--- config.mk ---
export PLATFORM = asap7
export DESIGN_NAME = snake_game_ctrl
export DESIGN_NICKNAME = d
export VERILOG_FILES = /design/src/rtl/snake_pkg.sv /design/src/rtl/snake_dir_latch.sv /design/src/rtl/snake_game_ctrl.sv
export SDC_FILE = /design/constraint.sdc
export NUM_CORES = 1
export LEC_CHECK = 0
export ABC_AREA = 0
export BUFFER_PORTS_ARGS = -buffer_cell BUFx2_ASAP7_75t_R
export CAP_MARGIN = 20
export CORE_MARGIN = 1
export CORE_UTILIZATION = 50
export CORNER = TC
export DETAILED_ROUTE_END_ITERATION = 8
export PLACE_DENSITY = 0.77
export SYNTH_ARGS = -nofsm -noshare
export SYNTH_HDL_FRONTEND = slang
export SYNTH_HIERARCHICAL = 1
export SYNTH_MINIMUM_KEEP_SIZE = 0
export SYNTH_SLANG_ARGS = --single-unit
--- constraint.sdc ---
# times in ps, capacitances in fF
create_clock -name clk -period 315 [get_ports clk]
set_input_delay 15.75 -clock clk [delete_from_list [all_inputs] [get_ports clk]]
set_output_delay 15.75 -clock clk [all_outputs]
set_load 2 [all_outputs]
--- src/rtl/snake_pkg.sv ---
// Shared encodings for the snake game sequencer and graphics datapath.
package snake_pkg;

   typedef enum logic [1:0] {
      DIR_UP    = 2'b00,
      DIR_RIGHT = 2'b01,
      DIR_DOWN  = 2'b10,
      DIR_LEFT  = 2'b11
   } dir_e;

   typedef enum logic [1:0] {
      StIdle = 2'b00,
      StPlay = 2'b01,
      StStep = 2'b10,
      StOver = 2'b11
   } game_state_e;

   // Opposite directions differ only in the upper bit of the encoding.
   function automatic dir_e opposite(input dir_e d);
      return dir_e'(d ^ 2'b10);
   endfunction

endpackage

--- src/rtl/snake_dir_latch.sv ---
// Button decode, no-reversal filter, pending direction and committed direction.
module snake_dir_latch
   import snake_pkg::*;
(
   input  logic clk,
   input  logic rst_n,
   input  logic up,
   input  logic down,
   input  logic left,
   input  logic right,
   input  logic track,    // accept filtered requests into pending
   input  logic start,    // load pending and dir unfiltered (game start)
   input  logic commit,   // copy pending into the committed dir
   output logic any_btn,
   output dir_e dir
);

   dir_e req_dir;
   dir_e pending;
   dir_e pending_next;

   // Priority decode: up > down > left > right.
   always_comb begin
      any_btn = up | down | left | right;
      req_dir = DIR_RIGHT;
      if (up)         req_dir = DIR_UP;
      else if (down)  req_dir = DIR_DOWN;
      else if (left)  req_dir = DIR_LEFT;
      else if (right) req_dir = DIR_RIGHT;
   end

   // Reversal is judged against the committed dir, so the last legal request wins.
   always_comb begin
      pending_next = pending;
      if (track && any_btn && (req_dir != opposite(dir))) pending_next = req_dir;
   end

   // Pending and committed direction registers.
   always_ff @(posedge clk or negedge rst_n) begin
      if (!rst_n) begin
         pending <= DIR_RIGHT;
         dir     <= DIR_RIGHT;
      end else if (start) begin
         pending <= req_dir;
         dir     <= req_dir;
      end else begin
         pending <= pending_next;
         if (commit) dir <= pending_next;
      end
   end

endmodule

--- src/rtl/snake_game_ctrl.sv ---
// Snake game sequencer: frame pacing, move handshake, score and speed-up.
module snake_game_ctrl
   import snake_pkg::*;
#(
   parameter int unsigned FRAMES_PER_STEP = 8,
   parameter int unsigned MIN_FRAMES      = 2,
   parameter int unsigned SCORE_W         = 8
) (
   input  logic               clk,
   input  logic               rst_n,
   input  logic               up,
   input  logic               down,
   input  logic               left,
   input  logic               right,
   input  logic               frame_tick,
   input  logic               step_ack,
   input  logic               collision,
   input  logic               food_eaten,
   output logic               step_req,
   output logic [1:0]         dir,
   output logic               grow,
   output logic [1:0]         game_state,
   output logic [SCORE_W-1:0] score
);

   localparam int unsigned PW = $clog2(FRAMES_PER_STEP + 1);
   localparam logic [PW-1:0] PERIOD_INIT = PW'(FRAMES_PER_STEP);
   localparam logic [PW-1:0] PERIOD_MIN  = PW'(MIN_FRAMES);

   game_state_e        state;
   logic [PW-1:0]      period;
   logic [PW-1:0]      frame_cnt;
   logic [SCORE_W-1:0] score_r;
   logic               any_btn;
   logic               step_due;
   dir_e               dir_cur;

   // Last frame of the current period while playing.
   always_comb begin
      step_due = (state == StPlay) && frame_tick && (frame_cnt == period - PW'(1));
   end

   snake_dir_latch u_dir_latch (
      .clk     (clk),
      .rst_n   (rst_n),
      .up      (up),
      .down    (down),
      .left    (left),
      .right   (right),
      .track   ((state == StPlay) || (state == StStep)),
      .start   ((state == StIdle) && any_btn),
      .commit  (step_due),
      .any_btn (any_btn),
      .dir     (dir_cur)
   );

   // Game FSM with frame counter, speed and score; all outputs registered here.
   always_ff @(posedge clk or negedge rst_n) begin
      if (!rst_n) begin
         state     <= StIdle;
         step_req  <= 1'b0;
         grow      <= 1'b0;
         score_r   <= '0;
         period    <= PERIOD_INIT;
         frame_cnt <= '0;
      end else begin
         grow <= 1'b0;
         unique case (state)
            StIdle: begin
               score_r   <= '0;
               period    <= PERIOD_INIT;
               frame_cnt <= '0;
               step_req  <= 1'b0;
               if (any_btn) state <= StPlay;
            end
            StPlay: begin
               if (step_due) begin
                  frame_cnt <= '0;
                  step_req  <= 1'b1;
                  state     <= StStep;
               end else if (frame_tick) begin
                  frame_cnt <= frame_cnt + PW'(1);
               end
            end
            StStep: begin
               if (step_ack) begin
                  step_req <= 1'b0;
                  if (collision) begin
                     state <= StOver;
                  end else begin
                     state <= StPlay;
                     if (food_eaten) begin
                        grow    <= 1'b1;
                        score_r <= (&score_r) ? score_r : score_r + SCORE_W'(1);
                        period  <= (period > PERIOD_MIN) ? period - PW'(1) : PERIOD_MIN;
                     end
                  end
               end
            end
            StOver: begin
               step_req <= 1'b0;
               // Clear on the way out so IDLE never shows a stale score.
               if (!any_btn) begin
                  state     <= StIdle;
                  score_r   <= '0;
                  period    <= PERIOD_INIT;
                  frame_cnt <= '0;
               end
            end
            default: state <= StIdle;
         endcase
      end
   end

   assign dir        = dir_cur;
   assign game_state = state;
   assign score      = score_r;

endmodule

==> reports/results.ini, run 1 <==
[run_status]
status=finished with violations
violations=setup timing

[drt]
wirelength_um=438
m2_length_um=171
vias=1794
wire_per_inst_um=1.465
viasPerCell=6.000
ant_nets=0
drcViolationCount=0
wl_m3_um=207
drt-initial-drc-count=24
top_layer=M5
drtPass1Iterations=4
dr_wl_m4_um=42

[floorplanning]
dieArea_um2=78.94
initial_core_util_pct=51.21
die_x_um=8.885
num_rows=25
fp.coreArea_um2=46.29
die_y_um=8.885
ioPinCount=24

[yosys]
synth-warning-count=33
synth.cell_area_um2=23.71
synth_fa_ha_area_share_pct=0
synth_comb_area_leader=compound AO/OA/AOI/OAI gates
synth.avg_cell_area_um2=0.1324
yosys.area_share.simple_pct=22.45
synthArstFlopShare_pct=100.0
ys_seq_area_share_pct=38.38
postSynthCellCount=179
synth-xor-area-share_pct=6.089
synthFlopType=DFFASRHQNx1
ys_ff_latch=24
synth_compound_area_share_pct=22.94
ys_types=33

[global_routing]
grt_max_degree=22
grt_pass1_vias=1660
globalRouteTotalUtil_pct=7.270
overflow=0
grt_pass1_wl_um=741

[worst_setup_path]
worstRegToRegCells=8
path_max_fanout=5
crit_buf_inv=1
crit_required_ps=349
path_class=flop to flop
cpMostUsedCell=AND3x2
rr_endpoint=u_dir_latch/dir[1]
crit_chain=AND3x2 > XNOR2x2 > OR5x1 > OR2x2 > INVx3 > NOR2x2 > AOI22x1 > AND3x2
slowest_delay_ps=79
arrival_ps=358
cpMaxStageDelayCell=DFFASRHQNx1
rrSetupSlack_ps=-9
reg2reg_from=period[0]
crit_path_end_kind=flop
startpoint_type=flop
crit_family=simple AND/OR/NAND/NOR gates

[sta]
rsz0062_at_grt=yes
setup-violations-final=2
drv_slew=0
hold_viol=0
relSlewSlack_pct=69.00
setup_ws_ps=-8.985
skew_ps=4.479
fin_crit_ps=324.0
max_freq_ghz=3.087
worst_slew_pin_slew_ps=99.21
period_share_pct=102.9

[clock_network]
h-tree-depth=1
clk_latency_ps=49
clk_pin_slew_ps=40
cts_made_buffers=3
cts-root-buf=BUFx2
max-clock-path-buffers=2
cts_tree=built
clock-sinks=24

[final_layout]
final_cell_mix=BUFx2 (33), INVx1 (26), DFFASRHQNx1 (24), TIEHIx1 (24), BUFx3 (23)
final_cells=299
regArea_um2=9.098
mostFrequentLayoutCell=BUFx2
area_growth_pct=25.65
fin_area_um2=29.79
drive_above_1_share_pct=41.37
nets=261
n_antenna_cell=0
multi_input_area_um2=12.28
fillers=262
utilization_pct=64.35

[place]
portBuffers=23
dpl.hpwl_um=329
place_area_um2=28.62
dpl.cell_count=285
finalWeightedCongestion=0.4976

[min_path]
hold_depth=4
hold_path_startpoint=left
hp-class=input pin to flop
whs_endpoint=u_dir_latch/pending[1]

[pwr]
power.density_nw_per_um2=13710
finalPower_w=0.0004084
ir_drop_mv=2.993
power.leakage_nw=24.05

[run]
max-cap-violations=0

where the power goes:
group          total [W]  switching, W  internal, W
Sequential      0.000122     0.0000225     0.000100
Combinational   0.000249      0.000120     0.000129
Clock          0.0000366     0.0000265    0.0000100
timing repair:
action                                  CTS  global route
pin swaps                                 6             1
setup buffers                             4             0
hold buffers                              7             0
endpoints found under the setup margin    2             2
gates cloned                              0             0
resized for setup                         3             0
hold endpoints to repair                 26             0
state kept, by name, indices dropped and copies added, names as in the netlist:
| signal | cells |
|---|---|
| frame_cnt | 4 |
| game_state | 2 |
| grow | 1 |
| period | 4 |
| score | 8 |
| step_req | 1 |
| u_dir_latch/dir | 2 |
| u_dir_latch/pending | 2 |
metal layers:
metal	vias up	global-route usage (%)
M1	715	-
M2	972	17.08
M3	92	14.08
M4	15	1.850
M5	0	2.436
M6	0	0
M7	-	0
tightest hold or removal path, stage by stage:
cell and delay (ps):
BUFx2 18, OA21x2 26, OAI21x1 8, OAI21x1 7
per-stage QoR:
stage               setup WS, ps  hold slack [ps]  setup TNS [ps]
floorplan                 -8.975           -10.92          -15.83
global placement          -4.034            37.12          -4.034
detailed placement        -11.86            37.05          -18.28
CTS                       -5.109            2.129          -5.109
global route              -10.48           0.7867          -16.14
finish                    -8.985            2.629          -13.15
logic make-up after synthesis:
kind of cell | Yosys count
compound gates | 50
xor+xnor | 9
buf+inv | 39
flops | 24
other cells | 2
simple gates | 55
cells in the mapped netlist (all sizes together), types with 3 or more instances:
library cell	count	area, um^2
AND2	8	0.7582
AND3	6	0.5540
AO21	11	0.9623
AOI21	7	0.8165
BUF	8	0.8748
DFFASRHQN	24	9.098
INV	31	1.443
NAND2	8	0.6998
NOR2	4	0.3499
OA21	13	1.327
OAI21	14	1.633
OR2	4	0.3499
OR3	10	0.8894
OR4	9	0.9331
OR5	3	0.3499
XNOR2	8	1.283
area by class of cell:
class | instances | area share [%]
Inverter | 31 | 4.993
Tie cell | 24 | 3.524
Clock buffer | 3 | 0.7342
Timing Repair Buffer | 53 | 14.10
Tap cell | 50 | 4.895
Sequential cell | 24 | 30.54
Multi-Input combinational cell | 114 | 41.21
worst max path at each step:
stage	start	slack, ps	cells after the start	endpoint
final	period[0]	-9	8	u_dir_latch/dir[1]
after global routing	period[1]	-10	8	u_dir_latch/dir[1]
after CTS	period[2]	-5	8	u_dir_latch/dir[1]
after detailed placement	period[1]	-12	8	u_dir_latch/dir[1]
after global placement	period[1]	-4	8	u_dir_latch/dir[1]
after floorplan	period[2]	-9	8	u_dir_latch/dir[1]
Power figures use the tool's default switching activity.
==> run 2: changes to the inputs <==
==> constraint.sdc (replaced) <==
# times in ps, capacitances in fF
create_clock -name clk -period 290 [get_ports clk]
set_input_delay 14.5 -clock clk [delete_from_list [all_inputs] [get_ports clk]]
set_output_delay 14.5 -clock clk [all_outputs]
set_load 2 [all_outputs]
==> run 2 against run 1 <==
  * The flow still finishes with violations (setup timing)
  * Sequential share of layout area shrank 0.60 points
  * Wire length grew 1.6%
  * Non-clock buffer count grew 8
  * First-iteration DRC count shrank 4.2%
  * Global-route usage grew 0.32 points
  * Fmax grew 2.5%
  * Sequential power grew 9%
  * Combinational power grew 14%
  * Critical endpoint unchanged
  * Largest cell class unchanged
  * Largest power group unchanged
  * Highest routed layer unchanged
==> reports/results.ini, run 2 (synthesis results as in run 1) <==
[clock_network]
clk_pin_slew_ps=40  ; about the same
clock-sinks=24  ; unchanged
cts_tree=built  ; unchanged
h-tree-depth=1  ; unchanged
cts_resized=0  ; was 3
cts_made_buffers=3  ; unchanged
max-clock-path-buffers=2  ; unchanged
cts-root-buf=BUFx2  ; unchanged
clk_latency_ps=49  ; about the same

[final_layout]
nets=269  ; was 261
mostFrequentLayoutCell=BUFx2  ; unchanged
n_antenna_cell=0  ; unchanged
fillers=282  ; was 262
final_cell_mix=BUFx2 (34), BUFx3 (30), INVx1 (27)  ; was BUFx2 (33), INVx1 (26), DFFASRHQNx1 (24), TIEHIx1 (24), BUFx3 (23)
largest_reg_flops=8  ; unchanged
area_growth_pct=28.17  ; was 25.65%
fin_area_um2=30.38  ; was 29.79 um^2
drive_above_1_share_pct=42.41  ; was 41.37%
final_cells=307  ; was 299

[place]
place_area_um2=29.32  ; was 28.62 um^2
finalWeightedCongestion=0.5104  ; was 0.4976
dpl.hpwl_um=340.5  ; was 329 um
portBuffers=23  ; unchanged
dpl.cell_count=293  ; was 285

[worst_setup_path]
arrival_ps=350  ; was 358 ps
path_class=flop to flop  ; unchanged
crit_path_end_kind=flop  ; unchanged
startpoint_type=flop  ; unchanged
rrSetupSlack_ps=-26  ; was -9 ps
crit_required_ps=324  ; was 349 ps
path_max_fanout=4  ; was 5

[sta]
relSlewSlack_pct=70.36  ; was 69.00%
setup-violations-final=2  ; unchanged
worst_slew_pin_slew_ps=94.86  ; was 99.21 ps
setup-tns-final_ps=-48.42  ; was -13.15 ps
skew_ps=4.452  ; was 4.479 ps
hold_viol=0  ; unchanged
max_freq_ghz=3.163  ; was 3.087 GHz
fin_crit_ps=316.2  ; was 324.0 ps
setup_ws_ps=-26.20  ; was -8.985 ps
rsz0062_at_grt=yes  ; unchanged
drv_slew=0  ; unchanged
period_share_pct=109.0  ; was 102.9%

[drt]
viasPerCell=6.094  ; was 6.000
wirelength_um=445  ; was 438 um
drtPass1Iterations=3  ; was 4
ant_nets=0  ; unchanged
vias=1871  ; was 1794
drcViolationCount=0  ; unchanged
drt-initial-drc-count=23  ; was 24
wire_per_inst_um=1.450  ; was 1.465 um

[min_path]
hp-class=input pin to asynchronous set/reset pin  ; was input pin to flop

[floorplanning]
num_rows=25  ; unchanged
die_x_um=8.885  ; unchanged
die_y_um=8.885  ; unchanged
initial_core_util_pct=51.21  ; unchanged
dieArea_um2=78.94  ; unchanged
ioPinCount=24  ; unchanged
fp.coreArea_um2=46.29  ; unchanged

[run]
max-cap-violations=0  ; unchanged

[global_routing]
grt_pass1_wl_um=770  ; was 741 um
overflow=0  ; unchanged
grt_pass1_vias=1780  ; was 1660
globalRouteTotalUtil_pct=7.590  ; was 7.270%
grt_max_degree=22  ; unchanged

[pwr]
power.density_nw_per_um2=15060  ; was 13710 nW/um^2
power.leakage_nw=24.89  ; was 24.05 nW
ir_drop_mv=2.790  ; was 2.993 mV

[run_status]
violations=setup timing  ; unchanged
status=finished with violations  ; unchanged

-- run 2: changes by cell type in the layout (fill, tap and decap cells not counted) --
| cell | change |
|---|---|
| BUFx3 | +7 |
| INVx1 | +1 |
| BUFx2 | +1 |
| INVx3 | -1 |
| NOR2x2 | -1 |
| NOR2x1 | +1 |
-- run 2: where the power goes --
group          internal (W)  switching [W]  leakage, nW
clock             0.0000109      0.0000289        0.205
combinational      0.000153       0.000132         21.0
sequential         0.000109      0.0000243         3.70
-- run 2: final timing paths --
check                                            start                endpoint  cells past startpoint
worst min-delay path                             rst_n  u_dir_latch/pending[0]                      4
worst min register to register  u_dir_latch/pending[1]  u_dir_latch/pending[1]                      1
min in group clk                              step_ack                step_req                      4
worst max register to register               period[2]      u_dir_latch/dir[1]                      8
worst max-delay path                         period[2]      u_dir_latch/dir[1]                      8
max in group asynchronous                        rst_n  u_dir_latch/pending[1]                      5
-- run 2: what timing repair did --
item	4_1_cts	5_1_grt
hold buffers	7	1
pin swaps	3	1
hold endpoints to repair	26	1
endpoints found under the setup margin	2	2
gates cloned	0	0
setup buffers	2	1
-- run 2: critical path, stage by stage, from the launching register on --
cell	delay, ps
DFFASRHQNx1	78
XNOR2x2	42
OA211x2	35
OR5x1	42
OR2x2	29
INVx2	12
NOR2x1	15
AOI22x1	18
AND3x2	29
-- run 2: metrics by stage --
step	hold slack [ps]	utilization, %	total power [W]	setup slack [ps]
final	1.752	65.64	0.0004575	-26.20
after global routing	3.167	65.64	0.0004752	-31.74
after CTS	1.394	65.29	0.0004574	-32.80
after detailed placement	36.07	63.34	0.0004165	-31.26
after global placement	36.26	63.34	0.0004139	-26.65
after floorplan	-12.17	-	0.0003609	-33.97
-- run 2: final cells by class --
cell class,count,area [um^2],share of cell area (%)
well taps,50,1.458,4.798
clock buffers,3,0.2187,0.7198
inverters,31,1.458,4.798
tie cells,24,1.050,3.455
repair buffers,61,4.884,16.07
multi-input cells,114,12.22,40.21
flip-flops and latches,24,9.098,29.94
-- run 2: routing by layer --
metal	GRT usage, %	share of wire [%]	up-vias	wire length, um
M6	0	0	0	0
M1	-	-	731	-
M3	14.69	48	100	213
M5	2.879	4.5	0	20
M2	17.59	37	1023	164
M4	1.903	10	17	46
M7	0	0	-	0
==> run 3: changes to the inputs <==
--- a/config.mk
+++ b/config.mk
@@ -13,6 +13,7 @@
 export CORNER = TC
 export DETAILED_ROUTE_END_ITERATION = 8
 export PLACE_DENSITY = 0.77
+export SETUP_SLACK_MARGIN = 15.0
 export SYNTH_ARGS = -nofsm -noshare
 export SYNTH_HDL_FRONTEND = slang
 export SYNTH_HIERARCHICAL = 1
==> run 3 against run 2 <==
  * The flow still finishes with violations (setup timing)
  * Clock skew barely moved
  * Via count rose by 1.2%
  * Final area is 1.8% higher
  * Global-route usage is essentially flat
  * Combinational power is 5% higher
  * Hold slack worse by 0.68 ps
  * Sequential power about the same
  * Critical path type unchanged
  * Critical endpoint unchanged
==> reports/results.ini, run 3 (synthesis results as in run 1) <==
[sta]
fin_crit_ps=317.1  ; was 316.2 ps
max_freq_ghz=3.153  ; was 3.163 GHz
hold_viol=0  ; unchanged
worst_slew_pin_slew_ps=95.39  ; was 94.86 ps
setup_ws_ps=-27.12  ; was -26.20 ps
period_share_pct=109.4  ; was 109.0%
rsz0062_at_grt=yes  ; unchanged
setup-violations-final=2  ; unchanged
drv_slew=0  ; unchanged
setup-tns-final_ps=-49.75  ; was -48.42 ps
relSlewSlack_pct=70.19  ; was 70.36%
skew_ps=4.493  ; was 4.452 ps

[worst_setup_path]
worstRegToRegCells=8  ; unchanged
reg2reg_from=period[1]  ; was period[2]
crit_required_ps=324  ; about the same
startpoint_type=flop  ; unchanged
crit_path_end_kind=flop  ; unchanged
rrSetupSlack_ps=-27  ; was -26 ps
arrival_ps=352  ; was 350 ps
crit_family=simple AND/OR/NAND/NOR gates  ; unchanged
cpMostUsedCell=AND3x2
cpMaxStageDelayCell=DFFASRHQNx1  ; unchanged
rr_endpoint=u_dir_latch/dir[1]  ; unchanged
path_class=flop to flop  ; unchanged
path_max_fanout=4  ; unchanged
crit_chain=AND3x2 > XNOR2x2 > OR5x1 > OR2x2 > INVx2 > NOR2x1 > AOI22x1 > AND3x2  ; was XNOR2x2 > OA211x2 > OR5x1 > OR2x2 > INVx2 > NOR2x1 > AOI22x1 > AND3x2
slowest_delay_ps=78  ; about the same
crit_buf_inv=1  ; unchanged
cp.depth=8  ; unchanged

[drt]
drt-initial-drc-count=33  ; was 23
viasPerCell=6.087  ; was 6.094
wire_per_inst_um=1.457  ; was 1.450 um
drtPass1Iterations=3  ; unchanged
drcViolationCount=0  ; unchanged
ant_nets=0  ; unchanged
wirelength_um=453  ; was 445 um
vias=1893  ; was 1871

[global_routing]
globalRouteTotalUtil_pct=7.628  ; was 7.590%
overflow=0  ; unchanged
grt_pass1_wl_um=774  ; was 770 um
grt_pass1_vias=1790  ; was 1780
grt_max_degree=22  ; unchanged

[place]
portBuffers=23  ; unchanged
finalWeightedCongestion=0.5104  ; unchanged
place_area_um2=29.32  ; unchanged
dpl.hpwl_um=340.5  ; unchanged
post-place-ws_ps=-31.26  ; unchanged

[floorplanning]
num_rows=25  ; unchanged
initial_core_util_pct=51.21  ; unchanged
die_x_um=8.885  ; unchanged
dieArea_um2=78.94  ; unchanged
ioPinCount=24  ; unchanged
fp.coreArea_um2=46.29  ; unchanged
die_y_um=8.885  ; unchanged

[final_layout]
drive_above_1_share_pct=44.06  ; was 42.41%
fin_area_um2=30.94  ; was 30.38 um^2
n_antenna_cell=0  ; unchanged
area_growth_pct=30.50  ; was 28.17%
mostFrequentLayoutCell=BUFx2  ; unchanged
final_cell_mix=BUFx2 (34), BUFx3 (31), INVx1 (27)  ; was BUFx2 (34), BUFx3 (30), INVx1 (27)
nets=273  ; was 269
largest_reg_flops=8  ; unchanged
fillers=278  ; was 282

[clock_network]
cts-root-buf=BUFx2  ; unchanged
cts_made_buffers=3  ; unchanged
clk_pin_slew_ps=40  ; about the same
max-clock-path-buffers=2  ; unchanged
clk_latency_ps=49  ; about the same
clock-sinks=24  ; unchanged
cts_tree=built  ; unchanged
h-tree-depth=1  ; unchanged

[pwr]
ir_drop_mv=3.006  ; was 2.790 mV
power.density_nw_per_um2=15180  ; was 15060 nW/um^2
power.leakage_nw=26.13  ; was 24.89 nW
finalPower_w=0.0004696  ; was 0.0004575 W

[min_path]
hp-class=input pin to asynchronous set/reset pin  ; unchanged

[run_status]
status=finished with violations  ; unchanged
violations=setup timing  ; unchanged

[run]
max-cap-violations=0  ; unchanged

-- run 3: cell types whose count changed in the layout (fill, tap and decap cells not counted) --
cell / delta
BUFx3: +1
AO21x1: -1
AO21x2: +1
AO221x1: -1
BUFx6f: +3
AO221x2: +1
-- run 3: power breakdown --
part	internal (W)	leakage, nW	total, W	switching (W)
registers	0.000109	3.70	0.000130	0.0000215
logic	0.000162	22.2	0.000299	0.000138
clock network	0.0000109	0.205	0.0000401	0.0000292
total	0.000281	26.1	0.000470	0.000188
-- run 3: routing by layer --
metal	vias up	GRT usage [%]	routed length (um)
M7	-	0	0
M6	0	0	0
M5	0	2.879	19
M4	17	1.903	46
M3	106	14.86	220
M2	1031	17.59	167
M1	739	-	-
-- run 3: cell type report --
class	count	area, um^2	share of cell area [%]
Tie cell	24	1.050	3.393
Timing Repair Buffer	65	5.409	17.48
Clock buffer	3	0.2187	0.7069
Tap cell	50	1.458	4.713
Inverter	31	1.458	4.713
Sequential cell	24	9.098	29.41
Multi-Input combinational cell	114	12.25	39.59
-- run 3: what timing repair did --
| action | CTS | global route |
|---|---|---|
| endpoints found under the setup margin | 4 | 10 |
| gates cloned | 0 | 0 |
| pin swaps | 3 | 1 |
| hold endpoints to repair | 26 | 1 |
| hold buffers | 7 | 1 |
| setup buffers | 3 | 5 |
| gates resized for setup | 1 | 3 |
-- run 3: per-stage QoR --
step,util [%],hold slack [ps],std cells
5_1_grt,66.83,3.167,311
4_1_cts,65.61,1.394,306
6_report,66.83,1.073,311
3_5_place_dp,63.34,36.07,293
2_1_floorplan,-,-12.17,201
3_3_place_gp,63.34,36.26,293
-- run 3: worst reg2reg max path, stage by stage (launching register included) --
cell and delay [ps]:
DFFASRHQNx1 78, AND3x2 39, XNOR2x2 35, OR5x1 45, OR2x2 29, INVx2 12, NOR2x1 16, AOI22x1 18
AND3x2 29
-- run 3: worst max-delay path by stage --
stage               from            endpoint  slack, ps
2_1_floorplan  period[2]  u_dir_latch/dir[1]        -34
3_3_place_gp   period[1]  u_dir_latch/dir[1]        -27
3_5_place_dp   period[1]  u_dir_latch/dir[1]        -31
4_1_cts        period[2]  u_dir_latch/dir[1]        -33
5_1_grt        period[0]  u_dir_latch/dir[1]        -33
6_report       period[1]  u_dir_latch/dir[1]        -27
